File: config.mk
export PLATFORM = ihp-sg13g2
export DESIGN_NAME = uart_receiver
export DESIGN_NICKNAME = d
export VERILOG_FILES = /design/src/rtl/uart_pkg.sv /design/src/rtl/uart_rx_fifo.sv /design/src/rtl/uart_receiver.sv
export SDC_FILE = /design/constraint.sdc
export NUM_CORES = 1
export LEC_CHECK = 0
export ABC_AREA = 1
export BUFFER_PORTS_ARGS = -buffer_cell sg13g2_buf_4
export CORE_ASPECT_RATIO = 1.75
export CORE_MARGIN = 25
export CORE_UTILIZATION = 30
export CTS_BUF_LIST = sg13g2_buf_4 sg13g2_buf_8 sg13g2_buf_16
export CTS_CLUSTER_DIAMETER = 80
export DETAILED_ROUTE_END_ITERATION = 16
export PLACE_DENSITY = 0.55
export SLEW_MARGIN = 20
export SYNTH_ARGS = -nofsm -noshare
export SYNTH_HDL_FRONTEND = slang
export SYNTH_SLANG_ARGS = --single-unit
File: constraint.sdc
create_clock -name clk -period 1.1 [get_ports clk]
set_input_delay 0.22 -clock clk [delete_from_list [all_inputs] [get_ports clk]]
set_output_delay 0.22 -clock clk [all_outputs]
set_load 0.05 [all_outputs]
File: src/rtl/uart_pkg.sv
// Shared types and constants for the UART receive path.
// The PARITY state exists only when UART_RX_PARITY_EN is defined.
package uart_pkg;

    typedef enum logic [2:0] {
        ST_IDLE,
        ST_START,
        ST_DATA,
`ifdef UART_RX_PARITY_EN
        ST_PARITY,
`endif
        ST_STOP,
        ST_BREAK
    } uart_rx_state_t;

    localparam int unsigned OVERSAMPLE = 16;
    localparam int unsigned VOTE_T0    = 7;
    localparam int unsigned VOTE_T1    = 8;
    localparam int unsigned VOTE_T2    = 9;

    function automatic int unsigned tick_div(input int unsigned clk_hz, input int unsigned baud);
        return clk_hz / (baud * OVERSAMPLE);
    endfunction

endpackage

File: src/rtl/uart_rx_fifo.sv
// Generic synchronous FIFO: push/pop with registered head output and occupancy count.
// A push while full is dropped unless a pop happens in the same cycle.
module uart_rx_fifo #(
    parameter int unsigned DEPTH = 8,
    parameter int unsigned WIDTH = 8
) (
    input  logic                           clk,
    input  logic                           rst_n,
    input  logic                           push,
    input  logic [WIDTH-1:0]               din,
    input  logic                           pop,
    output logic [WIDTH-1:0]               dout,
    output logic                           full,
    output logic                           empty,
    output logic [$clog2(DEPTH+1)-1:0]     count
);

    localparam int unsigned AW = $clog2(DEPTH);
    localparam int unsigned CW = $clog2(DEPTH+1);

    logic [WIDTH-1:0] mem [DEPTH];
    logic [AW-1:0]    wr_ptr;
    logic [AW-1:0]    rd_ptr;
    logic [AW-1:0]    rd_ptr_nx;
    logic             wr_en;
    logic             rd_en;

    assign full      = (count == CW'(DEPTH));
    assign empty     = (count == '0);
    assign rd_en     = pop & ~empty;
    assign wr_en     = push & (~full | rd_en);
    assign rd_ptr_nx = rd_ptr + 1'b1;

    always_ff @(posedge clk) begin
        if (wr_en)
            mem[wr_ptr] <= din;
    end

    always_ff @(posedge clk or negedge rst_n) begin
        if (!rst_n) begin
            wr_ptr <= '0;
            rd_ptr <= '0;
            count  <= '0;
            dout   <= '0;
        end else begin
            if (wr_en)
                wr_ptr <= wr_ptr + 1'b1;
            if (rd_en)
                rd_ptr <= rd_ptr_nx;
            case ({wr_en, rd_en})
                2'b10:   count <= count + 1'b1;
                2'b01:   count <= count - 1'b1;
                default: count <= count;
            endcase
            // Head register: a byte written into the slot that becomes head bypasses memory.
            if (wr_en && empty) begin
                dout <= din;
            end else if (rd_en) begin
                if (count == CW'(1)) begin
                    if (wr_en)
                        dout <= din;
                end else begin
                    dout <= mem[rd_ptr_nx];
                end
            end
        end
    end

endmodule

File: src/rtl/uart_receiver.sv
// 16x oversampled UART receiver (8N1, or 8E1 with UART_RX_PARITY_EN) feeding a small FIFO.
// Bits are majority-voted at oversample ticks 7/8/9 of each bit.
module uart_receiver
    import uart_pkg::*;
#(
    parameter int unsigned CLK_HZ     = 50000000,
    parameter int unsigned BAUD       = 115200,
    parameter int unsigned FIFO_DEPTH = 8
) (
    input  logic                              clk,
    input  logic                              rst_n,
    input  logic                              rx,
    input  logic                              rd,
    output logic [7:0]                        data,
    output logic                              valid,
    output logic [$clog2(FIFO_DEPTH+1)-1:0]   count,
    output logic                              frame_err,
    output logic                              overrun,
    output logic                              parity_err
);

    localparam int unsigned TICK_DIV = tick_div(CLK_HZ, BAUD);
    localparam int unsigned DIV_W    = (TICK_DIV > 1) ? $clog2(TICK_DIV) : 1;
    localparam int unsigned OS_W     = $clog2(OVERSAMPLE);

    logic             rx_meta;
    logic             rxs;
    uart_rx_state_t   state;
    logic [DIV_W-1:0] div_cnt;
    logic [OS_W-1:0]  os_cnt;
    logic [OS_W-1:0]  os_next;
    logic [1:0]       votes;
    logic [2:0]       bit_idx;
    logic [7:0]       shift;
    logic             push_q;
    logic             in_frame;
    logic             tick;
    logic             vote_now;
    logic             voted;
    logic             pop;
    logic             full;
    logic             empty;
`ifdef UART_RX_PARITY_EN
    logic             par_bad;
`endif

    always_ff @(posedge clk or negedge rst_n) begin
        if (!rst_n) begin
            rx_meta <= 1'b1;
            rxs     <= 1'b1;
        end else begin
            rx_meta <= rx;
            rxs     <= rx_meta;
        end
    end

    assign in_frame = (state != ST_IDLE) && (state != ST_BREAK);
    assign tick     = (div_cnt == DIV_W'(TICK_DIV - 1));
    assign os_next  = os_cnt + 1'b1;
    assign vote_now = in_frame && tick && (os_next == OS_W'(VOTE_T2));
    assign voted    = (votes[0] & votes[1]) | (votes[0] & rxs) | (votes[1] & rxs);
    assign pop      = rd & ~empty;
    assign valid    = ~empty;

    always_ff @(posedge clk or negedge rst_n) begin
        if (!rst_n) begin
            state     <= ST_IDLE;
            div_cnt   <= '0;
            os_cnt    <= '0;
            votes     <= '0;
            bit_idx   <= '0;
            shift     <= '0;
            push_q    <= 1'b0;
            frame_err <= 1'b0;
            overrun   <= 1'b0;
`ifdef UART_RX_PARITY_EN
            par_bad    <= 1'b0;
            parity_err <= 1'b0;
`endif
        end else begin
            push_q    <= 1'b0;
            frame_err <= 1'b0;
            overrun   <= push_q & full & ~pop;
`ifdef UART_RX_PARITY_EN
            parity_err <= 1'b0;
`endif
            if (!in_frame || tick)
                div_cnt <= '0;
            else
                div_cnt <= div_cnt + 1'b1;

            // The sub-bit counter free-runs mod 16 across bits; each state decides on vote tick 9.
            if (in_frame && tick) begin
                os_cnt <= os_next;
                if (os_next == OS_W'(VOTE_T0))
                    votes[0] <= rxs;
                if (os_next == OS_W'(VOTE_T1))
                    votes[1] <= rxs;
            end

            case (state)
                ST_IDLE: begin
                    os_cnt <= '0;
                    if (!rxs)
                        state <= ST_START;
                end
                ST_START: begin
                    if (vote_now) begin
                        if (voted) begin
                            state <= ST_IDLE;
                        end else begin
                            state   <= ST_DATA;
                            bit_idx <= '0;
                        end
                    end
                end
                ST_DATA: begin
                    if (vote_now) begin
                        shift   <= {voted, shift[7:1]};
                        bit_idx <= bit_idx + 1'b1;
                        if (bit_idx == 3'd7)
`ifdef UART_RX_PARITY_EN
                            state <= ST_PARITY;
`else
                            state <= ST_STOP;
`endif
                    end
                end
`ifdef UART_RX_PARITY_EN
                ST_PARITY: begin
                    if (vote_now) begin
                        par_bad <= voted ^ (^shift);
                        state   <= ST_STOP;
                    end
                end
`endif
                ST_STOP: begin
                    if (vote_now) begin
                        if (!voted) begin
                            frame_err <= 1'b1;
                            state     <= ST_BREAK;
`ifdef UART_RX_PARITY_EN
                        end else if (par_bad) begin
                            parity_err <= 1'b1;
                            state      <= ST_IDLE;
`endif
                        end else begin
                            push_q <= 1'b1;
                            state  <= ST_IDLE;
                        end
                    end
                end
                ST_BREAK: begin
                    if (rxs)
                        state <= ST_IDLE;
                end
                default: state <= ST_IDLE;
            endcase
        end
    end

`ifndef UART_RX_PARITY_EN
    assign parity_err = 1'b0;
`endif

    uart_rx_fifo #(
        .DEPTH (FIFO_DEPTH),
        .WIDTH (8)
    ) u_fifo (
        .clk   (clk),
        .rst_n (rst_n),
        .push  (push_q),
        .din   (shift),
        .pop   (pop),
        .dout  (data),
        .full  (full),
        .empty (empty),
        .count (count)
    );

endmodule

# == Word-level counts from Yosys, hierarchy flattened ==
# Memories as Yosys holds them, arrays and structs flattened.
# Cells that the tools add are included.
# classes
add_sub_neg,7
n_bitwise,14
reduce_logical,19
eq_ne,22
muxes,29
# op_table
operator,count
2-to-1 mux 8 bit,4
2-to-1 mux 3 bit,10
case mux 3 bit (5 select lines),1
inequality test 2 bit (second input constant),7
== test 4 bit (second input constant),3
adder 3 x 1 -> 3 bit (second input constant),3
adder 4 x 1 -> 4 bit (second input constant),2
bitwise AND 1 bit,8
2-to-1 mux 1 bit,8
2-to-1 mux 4 bit,2
case mux 4 bit (2 select lines),1
AND reduction 2 bit,4
nonzero test 2 bit,4
== test 3 x 2 -> 1 bit (second input constant),2
== test 3 bit (second input constant),2
case mux 3 bit (2 select lines),1
AND reduction 6 bit,1
adder 5 x 1 -> 5 bit (second input constant),1
== test 5 bit (second input constant),1
2-to-1 mux 5 bit,1
== test 4 x 1 -> 1 bit (second input constant),1
== test 4 x 3 -> 1 bit (second input constant),1
logical AND 1 bit,4
logical NOT 4 bit,1
other kinds (14),18
# totals
in_bits,4
elab_cells,108
ram_bits,64
regBits,48
mem_count,1
output_inout_bits,16
# memory_table
name,depth,word_bits,rd,rd_clocked_by_memory_dff,write_ports,line,source
u_fifo.mem,8,8,1,0,1,uart_rx_fifo.sv:21,logic [WIDTH-1:0] mem [DEPTH];

# == Depth between registers and ports, before layout ==
# Gate-level depths: netlist of the first run.
# depth
ltp_word,10
ltp_mapped,10
mapped_depth_nobuf,9

# == Modules after synthesis ==
# A second synthesis of the first run with hierarchy kept.
# hier_totals
hier_cells,689
area_unflattened_um2,10255.0
# by_module_without_submodules
module,area_each_um2,seq_area_each_um2,instances,cells_each
uart_rx_fifo,7734.8,4017.1,1,528
uart_receiver,2520.2,1469.7,1,161

# == Worst setup path after synthesis of the first run ==
# No wires, ideal clock.
# synth_path
path_kind,reg2reg
from,register u_fifo.count[0]
to,register u_fifo.count[0]
t_arrival_ns,1.265
t_required_ns,0.967
setup_slack_ns,-0.298
path_buffers,0
setup_ns,0.133
period_less_slack_ns,1.398
stages_incl_launch_ff,7
path_cell_list,dfrbpq_1 -> nor3_2 -> nand2_1 -> nand2_2 -> nor2_1 -> nor2_1 -> xnor2_1
# synth_between
elab_chain_len,8
elab_cells_between_ends,14
cone_classes,add/sub: 2; eq/ne: 3; mux: 1; bitwise: 6; reduce/logical: 2
# synth_rtl
element,line,source
from (decl),uart_rx_fifo.sv:15,output logic [$clog2(DEPTH+1)-1:0] count
from (signal assigned),uart_rx_fifo.sv:51,2'b10: count <= count + 1'b1;
from (signal assigned),uart_rx_fifo.sv:52,2'b01: count <= count - 1'b1;
from (signal assigned),uart_rx_fifo.sv:53,default: count <= count;
logical NOT 4 bit *,uart_rx_fifo.sv:29,assign empty = (count == '0);
NOT 1 bit *,--,
named net valid,uart_receiver.sv:15,"output logic valid,"
bitwise AND 1 bit,uart_receiver.sv:62,assign pop = rd & ~empty;
bitwise AND 1 bit *,uart_rx_fifo.sv:30,assign rd_en = pop & ~empty;
bitwise OR 1 bit,uart_rx_fifo.sv:31,assign wr_en = push & (~full | rd_en);
bitwise AND 1 bit,uart_rx_fifo.sv:31,
== test 2 x 1 -> 1 bit / == test 2 bit (equally long branches),uart_rx_fifo.sv:50,"case ({wr_en, rd_en})"
case mux 4 bit (2 select lines) / nonzero test 2 bit (equally long branches),--,
# The timed path passes the listed nets; every way through them passes the cells marked *.
# A chain may end at the register's enable or synchronous reset.

# == Worst setup path in the final report of the first run ==
# layout_path
from,register u_fifo.count[0]
to,register u_fifo.dout[0]
# layout_between
elab_chain_len,9
elab_cells_between_ends,16
cone_classes,eq/ne: 3; mux: 3; bitwise: 6; reduce/logical: 4
# layout_rtl
element,line,source
logical NOT 4 bit,uart_rx_fifo.sv:29,
NOT 1 bit,"uart_rx_fifo.sv:30, uart_receiver.sv:62",
bitwise AND 1 bit,uart_receiver.sv:62,
bitwise AND 1 bit,uart_rx_fifo.sv:30,
bitwise OR 1 bit,uart_rx_fifo.sv:31,
bitwise AND 1 bit,uart_rx_fifo.sv:31,
logical AND 1 bit,uart_rx_fifo.sv:56,if (wr_en && empty) begin
inequality test 3 x 1 -> 1 bit (no line) / nonzero test 2 bit (equally long branches),--,
AND reduction 2 bit (no line),--,
to (signal assigned),uart_rx_fifo.sv:57,dout <= din;
to (signal assigned),uart_rx_fifo.sv:61,dout <= din;
to (signal assigned),uart_rx_fifo.sv:63,dout <= mem[rd_ptr_nx];
to (decl),uart_rx_fifo.sv:12,"output logic [WIDTH-1:0] dout,"
# Parallel ways exist; a longest one is shown, timed or not. The select of a mux whose other input is x is not followed.

==> flow_metrics.env, run 1 <==
export IMPL_fin_crit_sh_pct=102
export IMPL_drt_pass1_iterations=4
export IMPL_synthesis_area_um2=9710
export IMPL_die_y_um=288
export IMPL_status="finished, violations left"
export IMPL_cts_buffers=17
export IMPL_initial_core_util_pct=30.6
export IMPL_slew_headroom_pct=88.9
export IMPL_yosys_top_cells_area="dfrbpq_1 (57%), nand2_1 (11%), o21ai_1 (8.9%)"
export IMPL_critPathSlowestCell="dfrbpq_2"
export IMPL_skew_ns=0.00917
export IMPL_drc=0
export IMPL_finalMaxSlewViolations=0
export IMPL_fin_ws_ns=-0.0271
export IMPL_hp_class="in -> reg"
export IMPL_drive_gt1_share_pct=18.9
export IMPL_period_needed_ns=1.13
export IMPL_overflow=0
export IMPL_setup_viol=18
export IMPL_peakVddDrop_mv=18.2
export IMPL_grt_pass1_wl_mm=28.4
export IMPL_crit_path_start="u_fifo.count[0]"
export IMPL_syn_area_per_cell_um2=15.9
export IMPL_reg2reg_from="u_fifo.count[0]"
export IMPL_wirelength_mm=18.5
export IMPL_syn_inst=610
export IMPL_die_w_um=186
export IMPL_drt_iter0_markers=252
export IMPL_path_depth=10
export IMPL_violations="fanout limit, setup timing"
export IMPL_yosys_area_top_type="dfrbpq_1"
export IMPL_drv_cap=0
export IMPL_hold_viol=0
export IMPL_portBuffers=18
export IMPL_routabilityCongestion=0.502
export IMPL_diodes=0
export IMPL_p_leak_uw=1.26
export IMPL_reg2reg_depth=10
export IMPL_grt_max_degree=17
export IMPL_worst_path_buf_inv=3
export IMPL_dieArea_um2=53600
export IMPL_synth_top_cell_area_share_pct=56.5
export IMPL_ant_nets=0
export IMPL_rsz0062_at_grt="yes"
export IMPL_area_growth_pct=29.5
export IMPL_clockBufferDepth=2
export IMPL_nWellTaps=0
export IMPL_fillCellCount=2025
export IMPL_htree_levels=4
export IMPL_slowest_delay_ns=0.19
export IMPL_vias_per_cell=5.48
export IMPL_antenna_found_initial=0
export IMPL_tightest_slew_ns=0.277
export IMPL_cts_sinks=112
export IMPL_dr_wl_metal3_mm=6.70
export IMPL_postCtsHoldBufs=0
export IMPL_synthTopCellsByCount="nand2_1 (148), dfrbpq_1 (112), o21ai_1 (95)"
export IMPL_ys_seq_area_share_pct=56.5
export IMPL_ios=20
export IMPL_ys_ff_latch=112
export IMPL_crit_type="reg -> reg"
export IMPL_grt_util_all_layers_pct=4.77
export IMPL_cp_required_ns=1.28
export IMPL_yosysWarnings=1
export IMPL_yosysMostFrequentCell="nand2_1"
export IMPL_final_area_um2=12600
export IMPL_end_kind="flip-flop"
export IMPL_cp_max_fo=4
export IMPL_wl_metal2_mm=11.4
export IMPL_max_freq_ghz=0.887
export IMPL_placed_cell_area_um2=11100
export IMPL_power_density_nw_per_um2=1010
export IMPL_num_rows=62
export IMPL_drv_fanout=1
export IMPL_wl_per_cell_um=22.7
export IMPL_path_clk_slew_ns=0.03
export IMPL_grt_pass1_vias=4289
export IMPL_critical_path_top_delay_family="simple AND/OR/NAND/NOR gates"
export IMPL_placeableCoreArea_um2=31700
export IMPL_worstSetupStartpointType="flip-flop"
export IMPL_ff2ff_setup_slack_ns=-0.03
export IMPL_reg2reg_to="u_fifo.dout[0]"
export IMPL_clock_latency_ns=0.30
export IMPL_ys_flop_type="dfrbpq_1"
export IMPL_p_total_uw=12700
export IMPL_crit_chain="nor3_2 > buf_2 > nand2_2 > nand2_2 > buf_8 > nand2b_1 > nand2_2 > buf_2 > nor2_1 > a21oi_1"
export IMPL_cpMostUsedCell="nand2_2"
export IMPL_dr_wl_metal4_um=383
export IMPL_cts_root_buf="buf_8"
export IMPL_crit_end="u_fifo.dout[0]"
export IMPL_cts_tree="built"
export IMPL_cp_arrival_ns=1.30
export IMPL_vias=4459
export IMPL_ys_types=32
export IMPL_fin_nets=805
export IMPL_dp_hpwl_mm=14.1
[timing repair]
| action | CTS | global route |
|---|---|---|
| resized for setup | 11 | 70 |
| endpoints found under the setup margin | 4 | 88 |
| setup buffers | 5 | 16 |
| gates cloned | 0 | 0 |
| pin swaps | 3 | 18 |
[layout make-up]
class                           instances  area, um^2  share of cell area (%)
Clock buffer                           17         749                    5.96
Multi-Input combinational cell        428        3780                    30.0
Clock inverter                         15        81.6                   0.649
Inverter                               44         252                    2.01
Tie cell                               65         472                    3.75
Timing Repair Buffer                  133        1740                    13.9
Sequential cell                       112        5500                    43.7
[state kept, by name, indices dropped and copies added (netlist names)]
| signal | flops |
|---|---|
| bit_idx | 3 |
| div_cnt | 5 |
| frame_err | 1 |
| os_cnt | 4 |
| overrun | 1 |
| push_q | 1 |
| rx_meta | 1 |
| rxs | 1 |
| shift | 8 |
| state | 3 |
| u_fifo.count | 4 |
| u_fifo.dout | 8 |
| u_fifo.mem | 64 |
| u_fifo.rd_ptr | 3 |
| u_fifo.wr_ptr | 3 |
| votes | 2 |
[power by group]
group,switching (uW),internal [uW]
Clock,1220,2220
Sequential,173,6030
Combinational,1780,1250
[metal layers]
layer	up-vias	GRT usage [%]	part of all wire, %
Metal5	-	0	0
Metal4	0	0	2.1
Metal3	74	6.44	36
Metal2	1982	13.3	62
Metal1	2403	-	-
[cell usage in the layout (no fill, tap or decap), types with 3 or more instances in the layout]
cell      netlist  routed
buf_1           5      58
buf_2           7      16
nand2_1       148     124
buf_16          1      17
buf_8           1      33
nor3_2          3       3
a21oi_1        30      28
xnor2_1        11      11
tiehi           1      64
nand2_2         9      33
nor2_1         56      46
o21ai_1        95      95
dfrbpq_1      112     104
nor2b_1        23      23
a22oi_1         4       4
nor3_1          8       8
nor2_2          1      11
nand3_1        25      25
nand2b_1        6       6
inv_1          41      56
dfrbpq_2        0       8
buf_4          10      26
[worst min-delay path by stage]
stage / from / endpoint / slack [ns] / cells after the start
2_1_floorplan: rx_meta / rxs / 0.18 / 0
3_3_place_gp: rx_meta / rxs / 0.19 / 0
3_5_place_dp: rx_meta / rxs / 0.19 / 0
4_1_cts: rx / rx_meta / 0.03 / 2
5_1_grt: rx / rx_meta / 0.02 / 2
6_report: rx / rx_meta / 0.05 / 2
[logic make-up after synthesis]
kind of cell           share of synthesized area (%)
AND/OR/NAND/NOR                                 23.6
AO/OA/AOI/OAI                                   12.1
flip-flops                                      56.5
buffers and inverters                           5.83
XOR/XNOR                                        1.79
other                                          0.149
[stage by stage]
stage	hold slack, ns	setup WS (ns)	setup TNS [ns]	util, %	std cells
after floorplan	0.184	-0.0583	-1.26	-	673
after global placement	0.185	-0.0168	-0.0168	35.0	761
after detailed placement	0.186	-0.0305	-0.177	35.0	761
after CTS	0.0261	-0.0193	-0.0567	37.9	798
after global routing	0.0178	-0.128	-6.37	39.6	814
final	0.0454	-0.0271	-0.156	39.6	814
Note: power is estimated with default switching activity, not from simulation.
==> inputs of run 2 (changes only) <==
- SETUP_SLACK_MARGIN: unset -> 0.1
==> run 2 against run 1 <==
Net effect: the run still ends with fanout limit, setup timing unresolved; total power rose by 2.7%; global-route usage rose by 0.17 points; first-iteration DRC count fell by 7.9%; clock-buffer cell count did not move; routed wire length rose by 4.1%; fmax fell by 1.5%; register-to-register slack got worse by 0.02 ns; critical path type unchanged; critical endpoint is now u_fifo.mem[4][6]; highest routed layer is now Metal5.
==> flow_metrics.env, run 2 (synthesized netlist as in run 1, its figures left out) <==
export IMPL_drt_pass1_iterations=4
export IMPL_drv_cap=0
export IMPL_die_y_um=288
export IMPL_vias=4515
export IMPL_grt_busiest_layer="Metal2"
export IMPL_power_density_nw_per_um2=988
export IMPL_crit_type="reg -> reg"
export IMPL_max_freq_ghz=0.874
export IMPL_grtUsagemetal2_pct=13.9
export IMPL_diodes=0
export IMPL_postCtsHoldBufs=0
export IMPL_dieArea_um2=53600
export IMPL_drv_fanout=1
export IMPL_largest_reg_flops=64
export IMPL_finalMaxSlewViolations=0
export IMPL_top_register="u_fifo.mem"
export IMPL_vias_per_cell=5.39
export IMPL_grt_util_all_layers_pct=4.94
export IMPL_cp_arrival_ns=1.30
export IMPL_fin_ws_ns=-0.0446
export IMPL_initial_core_util_pct=30.6
export IMPL_p_leak_uw=1.23
export IMPL_cts_buffers=17
export IMPL_antenna_found_initial=0
export IMPL_htree_levels=4
export IMPL_drt_iter0_markers=232
export IMPL_status="finished, violations left"
export IMPL_final_common_cell="dfrbpq_1"
export IMPL_hold_viol=0
export IMPL_fin_tns_setup_ns=-0.684
export IMPL_period_needed_ns=1.14
export IMPL_fin_nets=830
export IMPL_grt_metal3_usage_pct=6.52
export IMPL_end_kind="flip-flop"
export IMPL_tightest_slew_ns=0.266
export IMPL_drc=0
export IMPL_cts_tree="built"
export IMPL_slew_headroom_pct=89.4
export IMPL_ant_nets=0
export IMPL_grt_pass1_vias=4556
export IMPL_top_regs="u_fifo.mem x64, shift x8, u_fifo.dout x8"
export IMPL_dp_hpwl_mm=14.3
export IMPL_skew_ns=0.00726
export IMPL_final_cell_mix="dfrbpq_1 (101), o21ai_1 (95), nand2_1 (92)"
export IMPL_portBuffers=18
export IMPL_path_clk_slew_ns=0.03
export IMPL_grt_pass1_wl_mm=29.8
export IMPL_worstSetupStartpointType="flip-flop"
export IMPL_die_w_um=186
export IMPL_rsz0062_at_grt="yes"
export IMPL_overflow=0
export IMPL_cts_root_buf="buf_8"
export IMPL_grt_max_degree=17
export IMPL_wirelength_mm=19.2
export IMPL_ios=20
export IMPL_hp_class="in -> reg"
export IMPL_fin_hold_ws_ns=0.0427
export IMPL_fin_crit_sh_pct=104
export IMPL_area_growth_pct=35.6
export IMPL_placeableCoreArea_um2=31700
export IMPL_clock_latency_ns=0.30
export IMPL_nWellTaps=0
export IMPL_fillCellCount=1996
export IMPL_cp_required_ns=1.25
export IMPL_clockBufferDepth=2
export IMPL_wl_per_cell_um=22.9
export IMPL_cts_sinks=112
export IMPL_routabilityCongestion=0.496
export IMPL_utilization_pct=41.5
export IMPL_drive_gt1_share_pct=27.1
export IMPL_setup_viol=39
export IMPL_cp_max_fo=6
export IMPL_peakVddDrop_mv=25.7
export IMPL_violations="fanout limit, setup timing"
export IMPL_grtUsagemetal4_pct=0
export IMPL_num_rows=62
run 2: changes by cell type in the layout (fill, tap and decap cells not counted), sizes merged:
cell / before / now
buf: 150 / 175
inv: 59 / 58
run 2: final timing paths:
check	from	to	slack (ns)	cells past startpoint
hold reg to reg	rx_meta	rxs	0.19	0
setup / recovery	u_fifo.count[1]	u_fifo.mem[4][6]	-0.04	10
max in group asynchronous	rst_n	div_cnt[2]	0.66	3
hold / removal	rx	rx_meta	0.04	2
setup reg to reg	u_fifo.count[1]	u_fifo.mem[4][6]	-0.04	10
min in group asynchronous	rst_n	div_cnt[3]	0.13	1
run 2: timing repair:
action / 4_1_cts / 5_1_grt
endpoints found under the hold margin: 0 / 0
gates resized for setup: 121 / 46
endpoints found under the setup margin: 91 / 108
cloned: 0 / 0
pin swaps: 22 / 25
setup buffers: 31 / 11
run 2: worst max-delay path, stage by stage, from the launching register on:
cell,delay [ns]
dfrbpq_2,0.19
nor3_2,0.15
buf_1,0.11
nand2_2,0.05
nand2_2,0.08
nor2_2,0.07
nand3_1,0.05
buf_4,0.12
buf_8,0.09
nand2_1,0.05
o21ai_1,0.05
run 2: metrics by stage:
stage | instance area [um^2] | cells | total power, uW | setup WS (ns)
after floorplan | 10200 | 673 | 7790 | -0.0583
after global placement | 11100 | 765 | 9060 | -0.0670
after detailed placement | 11100 | 765 | 9070 | -0.0696
after CTS | 12900 | 827 | 12800 | -0.0262
after global routing | 13200 | 838 | 13500 | -0.135
final | 13200 | 838 | 13000 | -0.0446
run 2: per-layer routing:
layer / up-vias / part of all wire [%] / wire [um]
Metal1: 2446 / - / -
Metal3: 63 / 35 / 6760
Metal5: - / 0.14 / 26
Metal4: 2 / 1.9 / 368
Metal2: 2004 / 63 / 12100
run 2: final cells by class:
cell class / instances / area (um^2) / share of cell area (%)
flip-flops and latches: 112 / 5510 / 41.8
multi-input cells: 428 / 4000 / 30.4
repair buffers: 158 / 2100 / 15.9
clock buffers: 17 / 749 / 5.69
tie cells: 65 / 472 / 3.58
inverters: 44 / 265 / 2.01
clock inverters: 14 / 76.2 / 0.579
run 2: where the power goes:
| part | switching, uW | internal (uW) | total, uW |
|---|---|---|---|
| logic | 1950 | 1420 | 3370 |
| clock network | 1210 | 2220 | 3430 |
| registers | 171 | 6040 | 6210 |
